### config.mk
export PLATFORM = asap7
export DESIGN_NAME = record_instrument
export DESIGN_NICKNAME = d
export VERILOG_FILES = /design/src/rtl/record_instrument.sv
export SDC_FILE = /design/constraint.sdc
export NUM_CORES = 1
export LEC_CHECK = 0
export BUFFER_PORTS_ARGS = -buffer_cell BUFx2_ASAP7_75t_R
export CAP_MARGIN = 20
export CORE_AREA = 1 1 13.9 15.4
export CORNER = TC
export CTS_CLUSTER_DIAMETER = 40
export DETAILED_ROUTE_END_ITERATION = 8
export DIE_AREA = 0 0 14.9 16.4
export PLACE_DENSITY = 0.78
export SETUP_SLACK_MARGIN = 50.0
export SLEW_MARGIN = 20
export SYNTH_ARGS = -nofsm -noshare
export SYNTH_HDL_FRONTEND = slang
export SYNTH_SLANG_ARGS = --single-unit
### constraint.sdc
# times in ps, capacitances in fF
create_clock -name clock -period 460 [get_ports clock]
set_input_delay 92 -clock clock [delete_from_list [all_inputs] [get_ports clock]]
set_output_delay 92 -clock clock [all_outputs]
set_load 10 [all_outputs]
### src/rtl/record_instrument.sv
// rtl/record_instrument.sv - AC97 mic capture packed four-per-word into ZBT memory
//
// Ports:
//   clock           system clock (27 MHz)
//   reset           asynchronous active-low reset
//   start           pulse: begin a new take at base_address (honoured in IDLE/DONE)
//   stop            pulse: end the take early, flushing a partial word
//   ready           strobe: from_ac97_data carries a valid sample
//   base_address    first ZBT word address of the take
//   from_ac97_data  8-bit PCM sample
//   we_ZBT          active-low ZBT write enable, low for one cycle per word
//   address         ZBT word address (base + words_written, wraps mod 2^ADDR_W)
//   data_out        packed word {4'b0, lane0, lane1, lane2, lane3}
//   recording       high in REC
//   done            high in DONE
//   words_written   words committed in the current/last take (playback length)

module record_instrument #(
    parameter int RECORDING_LEN = 32768,
    parameter int ADDR_W        = 19
) (
    input  logic              clock,
    input  logic              reset,
    input  logic              start,
    input  logic              stop,
    input  logic              ready,
    input  logic [ADDR_W-1:0] base_address,
    input  logic [7:0]        from_ac97_data,
    output logic              we_ZBT,
    output logic [ADDR_W-1:0] address,
    output logic [35:0]       data_out,
    output logic              recording,
    output logic              done,
    output logic [ADDR_W-1:0] words_written
);

    typedef enum logic [1:0] {IDLE, REC, FLUSH, DONE} state_t;

    state_t            state;
    state_t            state_next;
    logic [1:0]        lane;
    logic [ADDR_W-1:0] base;
    logic [31:0]       pack;

    logic              capture;
    logic [1:0]        lane_upd;
    logic              word_full;
    logic              commit;
    logic              take_full;
    logic              take_start;
    logic              flush_issue;
    logic [ADDR_W-1:0] ww_inc;

    assign capture     = (state == REC) && ready;
    // Lane as it will be after this edge's capture; stop decisions use it.
    assign lane_upd    = capture ? lane + 2'd1 : lane;
    assign word_full   = capture && (lane == 2'd3);
    // A low write enable means a word is in flight; the following edge commits it.
    assign commit      = !we_ZBT;
    assign ww_inc      = words_written + ADDR_W'(1);
    assign take_full   = commit && (ww_inc == ADDR_W'(RECORDING_LEN));
    assign take_start  = start && ((state == IDLE) || (state == DONE));
    // On entry to FLUSH we_ZBT is high, so high here means the flush write is not yet issued.
    assign flush_issue = (state == FLUSH) && we_ZBT;

    assign recording   = (state == REC);
    assign done        = (state == DONE);

    always_ff @(posedge clock or negedge reset) begin
        if (!reset) begin
            state <= IDLE;
        end else begin
            state <= state_next;
        end
    end

    always_comb begin
        state_next = state;
        case (state)
            IDLE, DONE: begin
                if (start) state_next = REC;
            end
            REC: begin
                if (take_full)     state_next = DONE;
                else if (stop)     state_next = (lane_upd != 2'd0) ? FLUSH : DONE;
            end
            FLUSH: begin
                if (commit)        state_next = DONE;
            end
            default: state_next = IDLE;
        endcase
    end

    always_ff @(posedge clock or negedge reset) begin
        if (!reset) begin
            we_ZBT        <= 1'b1;
            address       <= '0;
            data_out      <= '0;
            words_written <= '0;
            lane          <= 2'd0;
            base          <= '0;
            pack          <= '0;
        end else if (take_start) begin
            base          <= base_address;
            words_written <= '0;
            lane          <= 2'd0;
            pack          <= '0;
            we_ZBT        <= 1'b1;
        end else begin
            if (commit) begin
                we_ZBT        <= 1'b1;
                words_written <= ww_inc;
            end
            if (capture) begin
                lane <= lane + 2'd1;
                if (word_full) begin
                    data_out <= {4'b0, pack[31:8], from_ac97_data};
                    address  <= base + words_written;
                    we_ZBT   <= 1'b0;
                    pack     <= '0;
                end else begin
                    case (lane)
                        2'd0:    pack[31:24] <= from_ac97_data;
                        2'd1:    pack[23:16] <= from_ac97_data;
                        default: pack[15:8]  <= from_ac97_data;
                    endcase
                end
            end
            // Unfilled lanes are already zero because pack clears after every write.
            if (flush_issue) begin
                data_out <= {4'b0, pack};
                address  <= base + words_written;
                we_ZBT   <= 1'b0;
                pack     <= '0;
                lane     <= 2'd0;
            end
        end
    end

endmodule
==> Word level (Yosys, flattened, before mapping) <==
Index checks and enable logic that the tools add are counted.
{ "classes": {"n_addsub": 3, "eq_ne": 11, "muxes": 29, "bitwise": 1, "n_reduce_logical": 24} }
{ "op_table": {"columns": ["cell", "count"], "rows": [
  ["36-bit 2-to-1 mux", 3],
  ["32-bit 2-to-1 mux", 3],
  ["19-bit 2-to-1 mux", 5],
  ["8-bit 2-to-1 mux", 4],
  ["24-bit 2-to-1 mux", 1],
  ["19-bit by 1-bit adder with 19-bit output, second input constant", 1],
  ["19-bit adder", 1],
  ["19-bit by 16-bit equality test with 1-bit output, second input constant", 1],
  ["2-bit 2-to-1 mux", 7],
  ["2-bit AND reduction", 4],
  ["4-bit nonzero test", 2],
  ["2-bit equality test, second input constant", 3],
  ["2-bit one-hot mux with 3 select lines", 1],
  ["3-bit AND reduction", 2],
  ["2-bit nonzero test", 3],
  ["3-bit nonzero test", 2],
  ["1-bit logical AND", 5],
  ["1-bit 2-to-1 mux", 5],
  ["2-bit by 1-bit equality test with 1-bit output, second input constant", 2],
  ["2-bit logical NOT", 2],
  ["2-bit != test, second input constant", 2],
  ["4-bit by 1-bit != test with 1-bit output, second input constant", 1],
  ["2-bit OR reduction", 2],
  ["3-bit by 2-bit != test with 1-bit output, second input constant", 1],
  ["other kinds (5)", 5]
]} }
{ "word_totals": {"regBits": 130, "in_bits": 32, "elab_cells": 79} }

==> Longest topological paths before layout <==
Gate-level depths: netlist of the first run.
{ "logic_depth": {"word_depth": 8, "depth_mapped": 10, "mapped_depth_nobuf": 9} }

==> Least setup slack after synthesis of the first run <==
OpenSTA, ideal clock, no wires.
{ "synth_timing": {"path_kind": "flip-flop to flip-flop", "start": "register words_written[1]", "end": "register address[8]", "arrival_time_ps": 375.1, "slack_ps": 65.7, "stages_incl_launch_ff": 10, "n_path_buf": 0, "period_less_slack_ps": 394.3, "path_cell_list": "DFFASRHQNx1 > INVx1 > FAx1 > MAJx2 > OA221x2 > OR2x2 > MAJx2 > MAJx2 > XNOR2x2 > AO21x1"} }
{ "synth_between": {"elab_chain_cells": 4} }
{ "synth_lines": {"columns": ["item", "line_no", "rtl"], "rows": [
  ["start, declared", "34", "output logic [ADDR_W-1:0] words_written"],
  ["start signal, assigned", "112", "words_written <= ww_inc;"],
  ["19-bit adder (*)", "118, 132", null],
  ["19-bit 2-to-1 mux", "116", "if (word_full) begin"],
  ["19-bit 2-to-1 mux", "114", "if (capture) begin"],
  ["19-bit 2-to-1 mux (*)", "130", "if (flush_issue) begin"],
  ["end signal, assigned", "118", "address <= base + words_written;"],
  ["end signal, assigned", "132", "address <= base + words_written;"],
  ["end, declared", "30", "output logic [ADDR_W-1:0] address,"]
]} }
Every way passes the cells marked *; elsewhere a longest branch is shown, timed or not. The select of a mux whose other input is x is not followed.
A chain may end at the register's enable or synchronous reset.

==> Final worst setup path of the first run <==
{ "layout_timing": {"start": "register words_written[7]", "end": "register state[0]"} }
{ "layout_between": {"elab_chain_cells": 5, "elab_cells_between_ends": 7} }
{ "layout_lines": {"columns": ["item", "line_no", "rtl"], "rows": [
  ["19-bit by 1-bit adder with 19-bit output (*)", "60", "assign ww_inc = words_written + ADDR_W'(1);"],
  ["19-bit by 16-bit equality test with 1-bit output (*)", "61", "assign take_full = commit && (ww_inc == ADDR_W'(RECORDING_LEN));"],
  ["1-bit logical AND (*)", "61", null],
  ["3-bit by 2-bit != test with 1-bit output (no line) or 2-bit 2-to-1 mux (tied branches)", null, null],
  ["3-bit AND reduction (no line) or 2-bit one-hot mux with 3 select lines (tied branches)", null, null],
  ["end signal, assigned", "73", "state <= state_next;"],
  ["end, declared", "39", "state_t state;"]
]} }
Every way passes the cells marked *; elsewhere a longest branch is shown, timed or not.

==> flow_metrics.tcl, run 1 <==
set metrics [dict create \
    die_y_um 16.4 \
    tns_ps 0 \
    synth-adder-area-share_pct 2.47 \
    p_leak_nw 86.9 \
    outcome "completed" \
    crit_end "state[0]" \
    final_cells 1041 \
    grt_pass1_wl_um 3080 \
    grt_usage_pct 9.79 \
    vias_per_cell 6.55 \
    cts_sinks 118 \
    critPathLaunchType "register" \
    worstSetupPathType "reg2reg" \
    arrival_ps 443 \
    coreArea_um2 184 \
    initial_utilization_pct 53.6 \
    synth_xor_area_share_pct 7.00 \
    worstPathMaxFanout 7 \
    fin_worst_skew_ps 5.35 \
    multiInputGateArea_um2 45.0 \
    synthTopCellsByCount "DFFASRHQNx1 (118), INVx1 (116), AO21x1 (92)" \
    ys_ff_latch 118 \
    drc_errors 0 \
    yosys-top-cells-area "DFFASRHQNx1 (45%), AO21x1 (8.2%), INVx1 (5.1%)" \
    ant_nets 0 \
    synth-simple-area-share_pct 17.2 \
    register_area_um2 44.7 \
    cts_buffer_depth 2 \
    rows 53 \
    cap_violations 0 \
    fin_ws_ps 77.9 \
    place.gp.congestion 0.559 \
    final.period_utilization_pct 83.1 \
    io_pins 109 \
    n_antenna_cell 0 \
    die-width_um 14.9 \
    synth_area_leader_cell "DFFASRHQNx1" \
    cts.hold.buffers_added 0 \
    grt_pass1_vias 6428 \
    ys_types 37 \
    grt-ovfl-total 0 \
    numPortBuffers 104 \
    drt_first_pass_iters 4 \
    synth_comb_area_leader "compound AO/OA/AOI/OAI gates" \
    synthArstFlopShare_pct 100 \
    synth.most_common_cell "DFFASRHQNx1" \
    first_iter_violations 199 \
    ctsRootBufferMaster "BUFx4" \
    synth_area_per_cell_um2 0.138 \
    fillers 1031 \
    synth_ff_type "DFFASRHQNx1" \
    p_per_area_mw_per_mm2 15700 \
    ir_drop_v 0.00450 \
    setup_viol 0 \
    startpoint "words_written[7]" \
    fmax_ghz 2.62 \
    synth_area_um2 98.5 \
    synth_compound_area_share_pct 19.0 \
    cts_resized 0 \
    vias 6818 \
    pre_cts_ws_ps 77.2 \
    dp.cells 1009 \
    grt_max_degree 64 \
    dp.final_hpwl_um 1400 \
    fin_nets 955 \
    avgRoutedWirePerCell_um 1.80 \
    endpoint_kind "register" \
    regToRegSetupSlack_ps 78 \
    reg2reg_depth 7 \
    cts_tree "built" \
    required_ps 521 \
    yosysWarnings 1 \
    slew_violations 0 \
    tightest_slew_ps 206 \
    cts_setup_buffers 0 \
    yosysSeqAreaShare_pct 45.4 \
    cts_made_buffers 17 \
    clk_latency_ps 84 \
    dieArea_um2 244 \
    r2r-end "state[0]" \
    drive_above_1_share_pct 33.8 \
    post-route-util_pct 63.8 \
    htreeDepth 4 \
    totalWireLength_um 1880 \
    cts.clk_slew.worst_paths_ps 15 \
    slew_headroom_pct 35.5 \
    rsz0062_at_grt "no" \
    hold_slack_ps 28.1 \
    worstHoldPathType "in2reg" \
    min_period_ps 382 \
    synth_top_area_share_pct 45.4 \
    hold_viol 0 \
    reg2reg_from "words_written[7]" \
    synth_cells 712 \
    area_growth_syn_to_layout_pct 19.1 \
]
[layer usage]
| metal | GRT usage, % | vias to the layer above | routed length (um) |
|---|---|---|---|
| M5 | 2.70 | 0 | 59 |
| M7 | 0 | - | 0 |
| M1 | - | 2620 | - |
| M4 | 3.59 | 73 | 203 |
| M2 | 20.8 | 3721 | 652 |
| M3 | 20.7 | 404 | 964 |
| M6 | 0 | 0 | 0 |
[layout by cell type (no fill, tap or decap), types with 2 or more instances in the layout]
cell	netlist	final
DFFASRHQNx1	118	118
TIEHIx1	1	118
INVx1	116	116
BUFx2	41	107
AO21x1	92	92
AND3x1	54	54
OA21x2	38	38
NAND2x1	32	32
AND2x2	30	30
XNOR2x2	23	23
BUFx10	0	22
NOR2x1	21	21
XOR2x2	20	20
OR3x1	19	19
MAJx2	17	17
OR2x2	15	15
BUFx3	2	15
OA211x2	14	14
OAI21x1	10	10
AOI21x1	10	10
OR4x1	7	7
OR5x1	4	4
TIELOx1	1	4
OA22x2	3	3
OA31x2	3	3
AND5x1	3	3
AOI211x1	3	3
NOR3x1	2	2
OAI22x1	2	2
INVx3	0	2
INVx4	0	2
[layout make-up]
type / count / share of cell area, %
multi-input combinational: 429 / 38.3
sequential: 118 / 38.1
timing repair buffer: 118 / 7.51
tie: 122 / 4.55
inverter: 116 / 4.32
clock buffer: 28 / 4.31
tap: 106 / 2.63
clock inverter: 4 / 0.273
[state kept, by name, summed over array words and instances (netlist names)]
register       flops
pack              24
address           19
words_written     19
we_ZBT             1
data_out          32
lane               2
state              2
base              19
[per-stage QoR]
step / total power, mW / cell area [um2]
3_3_place_gp: 1.49 / 112
2_1_floorplan: 1.36 / 104
6_report: 1.84 / 117
4_1_cts: 1.84 / 117
3_5_place_dp: 1.50 / 112
5_1_grt: 1.90 / 117
[critical path, cell delays in order, from the launching register on]
cell and delay [ps]:
DFFASRHQNx1 87, OR4x1 51, OR5x1 62, OR4x1 42, AO21x1 22, OR5x1 50
AND5x1 31, AOI21x1 12
[report_power, final]
group	total [mW]	internal, mW	switching, mW
clock network	0.350	0.225	0.125
registers	0.541	0.454	0.0876
logic	0.947	0.370	0.578
total	1.84	1.05	0.791
[logic make-up after synthesis]
family                   count (synthesis)
AO/OA/AOI/OAI                          180
flip-flops                             118
buffers and inverters                  163
other                                    2
AND/OR/NAND/NOR                        188
adder cells (fa/ha/maj)                 18
XOR/XNOR                                43
[worst min path at each step]
stage / to / depth (start not counted) / startpoint / slack [ps]
6_report: base[4] / 2 / base_address[4] / 28
5_1_grt: base[4] / 2 / base_address[4] / 23
4_1_cts: base[3] / 2 / base_address[3] / 26
3_5_place_dp: address[5] / 1 / address[5] / 63
3_3_place_gp: address[5] / 1 / address[5] / 63
2_1_floorplan: address[5] / 1 / address[5] / 56
Note: power is estimated with default switching activity, not from simulation.
==> run 2: changes to the inputs <==
==> constraint.sdc (replaced) <==
# times in ps, capacitances in fF
create_clock -name clock -period 380 [get_ports clock]
set_input_delay 76 -clock clock [delete_from_list [all_inputs] [get_ports clock]]
set_output_delay 76 -clock clock [all_outputs]
set_load 10 [all_outputs]
==> run 2 against run 1 <==
Against the previous run: global-route usage rose by 0.13 points; sequential cell count did not move; hold slack got worse by 23 ps; sequential power rose by 17%; routed wire length rose by 2.0%; maximum frequency rose by 12%; core utilization rose by 2.3 points; count of clock-buffer cells in the layout fell by 1; first-iteration DRC count fell by 29%; critical path depth rose by 3; clock skew fell by 0.26 ps; worst setup slack got worse by 39 ps; largest cell class unchanged.
==> flow_metrics.tcl, run 2 (same netlist as run 1, synthesis figures left out) <==
set metrics [dict create \
    fin_nets 996 \
    post-route-util_pct 66.2 \
    clk_latency_ps 84 \
    avgRoutedWirePerCell_um 1.77 \
    cts.clk_slew.worst_paths_ps 15 \
    worstSetupPathType "reg2reg" \
    dieArea_um2 244 \
    cts_sinks 118 \
    drt_first_pass_iters 3 \
    rsz0062_at_grt "yes" \
    sequentialPowerShare_pct 28.0 \
    clock_power_share_pct 18.5 \
    n_antenna_cell 0 \
    slew_headroom_pct 53.9 \
    numPortBuffers 104 \
    final.period_utilization_pct 89.6 \
    vias 7091 \
    power.total_mw 2.26 \
    endpoint_kind "register" \
    p_per_area_mw_per_mm2 18600 \
    cap_violations 0 \
    reg2reg_from "words_written[1]" \
    layout_common_cells "DFFASRHQNx1 (118), TIEHIx1 (118), INVx1 (114), BUFx2 (103), AO21x1 (91)" \
    initial_utilization_pct 53.6 \
    first_iter_violations 141 \
    reg2reg_depth 10 \
    grt-ovfl-total 0 \
    switching_share_pct 42.7 \
    worstHoldPathType "in2async" \
    area_growth_syn_to_layout_pct 23.5 \
    largest_reg_flops 32 \
    fmax_ghz 2.94 \
    ir_drop_v 0.00498 \
    p_int_mw 1.30 \
    hold_viol 0 \
    outcome "completed" \
    grt_pass1_wl_um 3110 \
    critPathLaunchType "register" \
    htreeDepth 4 \
    cts_tree "built" \
    dp.final_hpwl_um 1410 \
    die_y_um 16.4 \
    arrival_ps 404 \
    die-width_um 14.9 \
    slew_violations 0 \
    grt_pass1_vias 6528 \
    cts_made_buffers 17 \
    comb_power_share_pct 53.6 \
    grt_usage_pct 9.92 \
    grt_max_degree 53 \
    ctsRootBufferMaster "BUFx4" \
    tightest_slew_ps 148 \
    ant_nets 0 \
    largest_register "data_out" \
    required_ps 443 \
    drc_errors 0 \
    coreArea_um2 184 \
    io_pins 109 \
    power.switching_mw 0.965 \
    setup_viol 0 \
    p_leak_nw 96.2 \
    r2r-end "address[8]" \
    drive_above_1_share_pct 37.1 \
    min_period_ps 341 \
    rows 53 \
    vias_per_cell 6.55 \
    reg.largest.list "data_out x32, pack x24" \
    cts.hold.buffers_added 0 \
    totalWireLength_um 1920 \
    worstPathMaxFanout 3 \
    cts_buffer_depth 2 \
    place.gp.congestion 0.541 \
    tns_ps 0 \
    regToRegSetupSlack_ps 39 \
    fin_worst_skew_ps 5.09 \
    fillers 983 \
]
[run 2: changes by cell type in the layout (fill, tap and decap cells not counted), moves of 4 or more]
| cell | change |
|---|---|
| BUFx2 | -4 |
| BUFx6f | +7 |
| BUFx10 | -4 |
| BUFx8 | +5 |
| BUFx3 | +35 |
[run 2: cell type report]
cell class,count,area (um2),share of cell area (%)
multi-input combinational,429,45.2,37.1
clock inverter,5,0.394,0.323
tap,106,3.09,2.54
timing repair buffer,159,12.9,10.6
tie,122,5.34,4.38
sequential,118,44.7,36.8
clock buffer,27,4.97,4.09
inverter,116,5.12,4.21
[run 2: stage by stage]
stage	instance area, um2	worst slack [ps]	hold WS (ps)	cells
floorplan	104	23.2	49.3	832
global placement	114	28.9	58.1	1024
detailed placement	114	23.6	59.0	1024
CTS	121	37.9	7.14	1075
global route	122	31.0	4.79	1082
finish	122	39.4	5.53	1082
[run 2: metal layers]
metal | vias to the layer above | part of all wire, % | wire length (um) | GRT usage (%)
M1 | 2702 | - | - | -
M5 | 0 | 3.4 | 66 | 3.35
M3 | 436 | 52 | 997 | 21.2
M2 | 3882 | 34 | 651 | 20.9
M6 | 0 | 0 | 0 | 0
M4 | 71 | 10 | 201 | 3.08
M7 | - | 0 | 0 | 0
[run 2: worst max-delay path by stage]
stage,start,endpoint,slack (ps)
final,words_written[1],address[8],39
after global routing,words_written[1],address[14],31
after CTS,words_written[0],address[14],38
after detailed placement,base[0],address[14],24
after global placement,base[0],address[14],29
after floorplan,words_written[1],address[8],23
[run 2: worst max-delay path, stage by stage, from the launching register on]
cell and delay, ps:
DFFASRHQNx1 61, BUFx3 27, INVx3 11, FAx1 21, MAJx2 35, OA221x2 35, OR2x2 28, MAJx2 29
MAJx2 28, XNOR2x2 28, AO21x1 18
[run 2: repair_timing]
action	in CTS	in global routing
setup buffers	19	7
setup endpoints to repair	22	25
gates cloned	0	0
endpoints found under the hold margin	0	0
resized for setup	5	5
pin swaps	19	8
[run 2: power groups by stage]
stage | Sequential (mW) | Clock [mW] | Combinational [mW]
floorplan | 0.634 | 0 | 1.01
global placement | 0.641 | 0 | 1.18
detailed placement | 0.642 | 0 | 1.19
CTS | 0.633 | 0.421 | 1.21
global route | 0.641 | 0.434 | 1.26
finish | 0.633 | 0.418 | 1.21
==> run 3: changes to the inputs <==
==> constraint.sdc (replaced) <==
# times in ps, capacitances in fF
create_clock -name clock -period 380 [get_ports clock]
set_input_delay 76 -clock clock [delete_from_list [all_inputs] [get_ports clock]]
set_output_delay 76 -clock clock [all_outputs]
set_load 2 [all_outputs]
==> run 3 against run 2 <==
Against the previous run: count of clock-buffer cells in the layout shrank 4; sequential power grew 1%; worst setup slack lost 9.4 ps; total power shrank 12%; combinational power shrank 23%; global-route usage shrank 0.10 points; highest routed layer unchanged.
==> flow_metrics.tcl, run 3 (same netlist as run 1, synthesis figures left out) <==
set metrics [dict create \
    outcome "completed" \
    cts_made_buffers 17 \
    tns_ps 0 \
    cap_violations 0 \
    slew_headroom_pct 42.5 \
    ctsRootBufferMaster "BUFx4" \
    r2r-end "state[0]" \
    ir_drop_v 0.00534 \
    final_cells 1066 \
    drive_above_1_share_pct 36.3 \
    tightest_slew_ps 184 \
    grt_pass1_vias 6516 \
    setup_viol 0 \
    cts_buffer_depth 2 \
    die_y_um 16.4 \
    numPortBuffers 104 \
    vias 6991 \
    largest_register "data_out" \
    reg2reg_from "words_written[1]" \
    initial_utilization_pct 53.6 \
    cts_sinks 118 \
    place.gp.congestion 0.551 \
    htreeDepth 4 \
    reg2reg_depth 7 \
    rsz0062_at_grt "yes" \
    grt_usage_pct 9.82 \
    cts.hold.buffers_added 0 \
    power.total_mw 1.99 \
    arrival_ps 412 \
    first_iter_violations 203 \
    drt_first_pass_iters 4 \
    area_growth_syn_to_layout_pct 22.0 \
    clk_latency_ps 83 \
    dp.final_hpwl_um 1420 \
    coreArea_um2 184 \
    grt-ovfl-total 0 \
    fin_worst_skew_ps 5.11 \
    avgRoutedWirePerCell_um 1.78 \
    hold_viol 0 \
    ant_nets 0 \
    p_leak_nw 93.0 \
    totalWireLength_um 1900 \
    endpoint_kind "register" \
    final.period_utilization_pct 92.1 \
    grt_pass1_wl_um 3090 \
    worstSetupPathType "reg2reg" \
    die-width_um 14.9 \
    cts_tree "built" \
    n_antenna_cell 0 \
    dieArea_um2 244 \
    drc_errors 0 \
    layout_common_cells "DFFASRHQNx1 (118), TIEHIx1 (118), INVx1 (114), BUFx2 (103), AO21x1 (91)" \
    min_period_ps 350 \
    dp.cells 1021 \
    critPathLaunchType "register" \
    fmax_ghz 2.86 \
    fin_nets 980 \
    largest_reg_flops 32 \
    rows 53 \
    p_per_area_mw_per_mm2 16500 \
    grt_max_degree 53 \
    cts.clk_slew.worst_paths_ps 14 \
    vias_per_cell 6.56 \
    worstHoldPathType "in2async" \
    required_ps 442 \
    io_pins 109 \
    reg.largest.list "data_out x32, pack x24" \
    slew_violations 0 \
    worstPathMaxFanout 5 \
    regToRegSetupSlack_ps 30 \
]
run 3: cell types whose count changed in the layout (fill, tap and decap cells not counted):
cell / before / now
OR3x2: 0 / 1
BUFx10: 18 / 21
BUFx6f: 7 / 6
NOR2x1: 21 / 20
BUFx8: 6 / 1
BUFx3: 50 / 34
OR3x1: 19 / 18
INVx4: 2 / 3
INVx5: 0 / 2
INVx3: 4 / 5
NOR2x2: 0 / 1
BUFx4f: 1 / 0
run 3: worst max-delay path, stage by stage (launching register included):
cell	delay, ps
DFFASRHQNx1	74
OR4x1	45
OR5x1	56
OR4x1	38
AO21x1	21
OR5x1	50
AND5x1	30
AOI21x1	13
run 3: area by class of cell:
class	instances	area [um2]
tap	106	3.09
fill	1000	63.7
clock buffer	23	4.43
clock inverter	9	0.758
sequential	118	44.7
tie	122	5.34
timing repair buffer	143	11.5
inverter	116	5.12
multi-input combinational	429	45.3
run 3: timing repair:
action / 4_1_cts / 5_1_grt
resized for setup: 7 / 9
setup buffers: 10 / 3
setup endpoints to repair: 35 / 40
pin swaps: 18 / 8
endpoints found under the hold margin: 0 / 0
run 3: layer usage:
metal,up-vias,wire (um),track usage (%)
M7,-,0,0
M6,0,0,0
M5,0,67,3.03
M4,78,189,3.10
M3,434,996,21.2
M2,3809,649,20.6
M1,2670,-,-
run 3: how the worst max path moves through the flow:
stage                startpoint       end  slack (ps)
6_report       words_written[1]  state[0]          30
4_1_cts        words_written[1]  state[0]          28
3_3_place_gp   words_written[0]  state[0]          22
2_1_floorplan  words_written[6]  state[0]          24
5_1_grt        words_written[1]  state[0]          22
3_5_place_dp   words_written[0]  state[0]          20
run 3: power by group:
| part | switching [mW] | internal [mW] | total (mW) | leakage [nW] |
|---|---|---|---|---|
| registers | 0.0926 | 0.549 | 0.641 | 19.6 |
| logic | 0.464 | 0.472 | 0.936 | 65.9 |
| clock network | 0.160 | 0.249 | 0.409 | 7.44 |
run 3: through the flow:
| step | worst slack (ps) | util, % | hold WS [ps] | cell area (um2) |
|---|---|---|---|---|
| after CTS | 28.1 | 65.1 | 10.8 | 120 |
| after floorplan | 24.2 | - | 49.3 | 104 |
| after detailed placement | 19.9 | 61.6 | 60.8 | 113 |
| after global routing | 21.8 | 65.4 | 7.51 | 120 |
| after global placement | 22.3 | 61.6 | 60.7 | 113 |
| final | 30.0 | 65.4 | 10.3 | 120 |
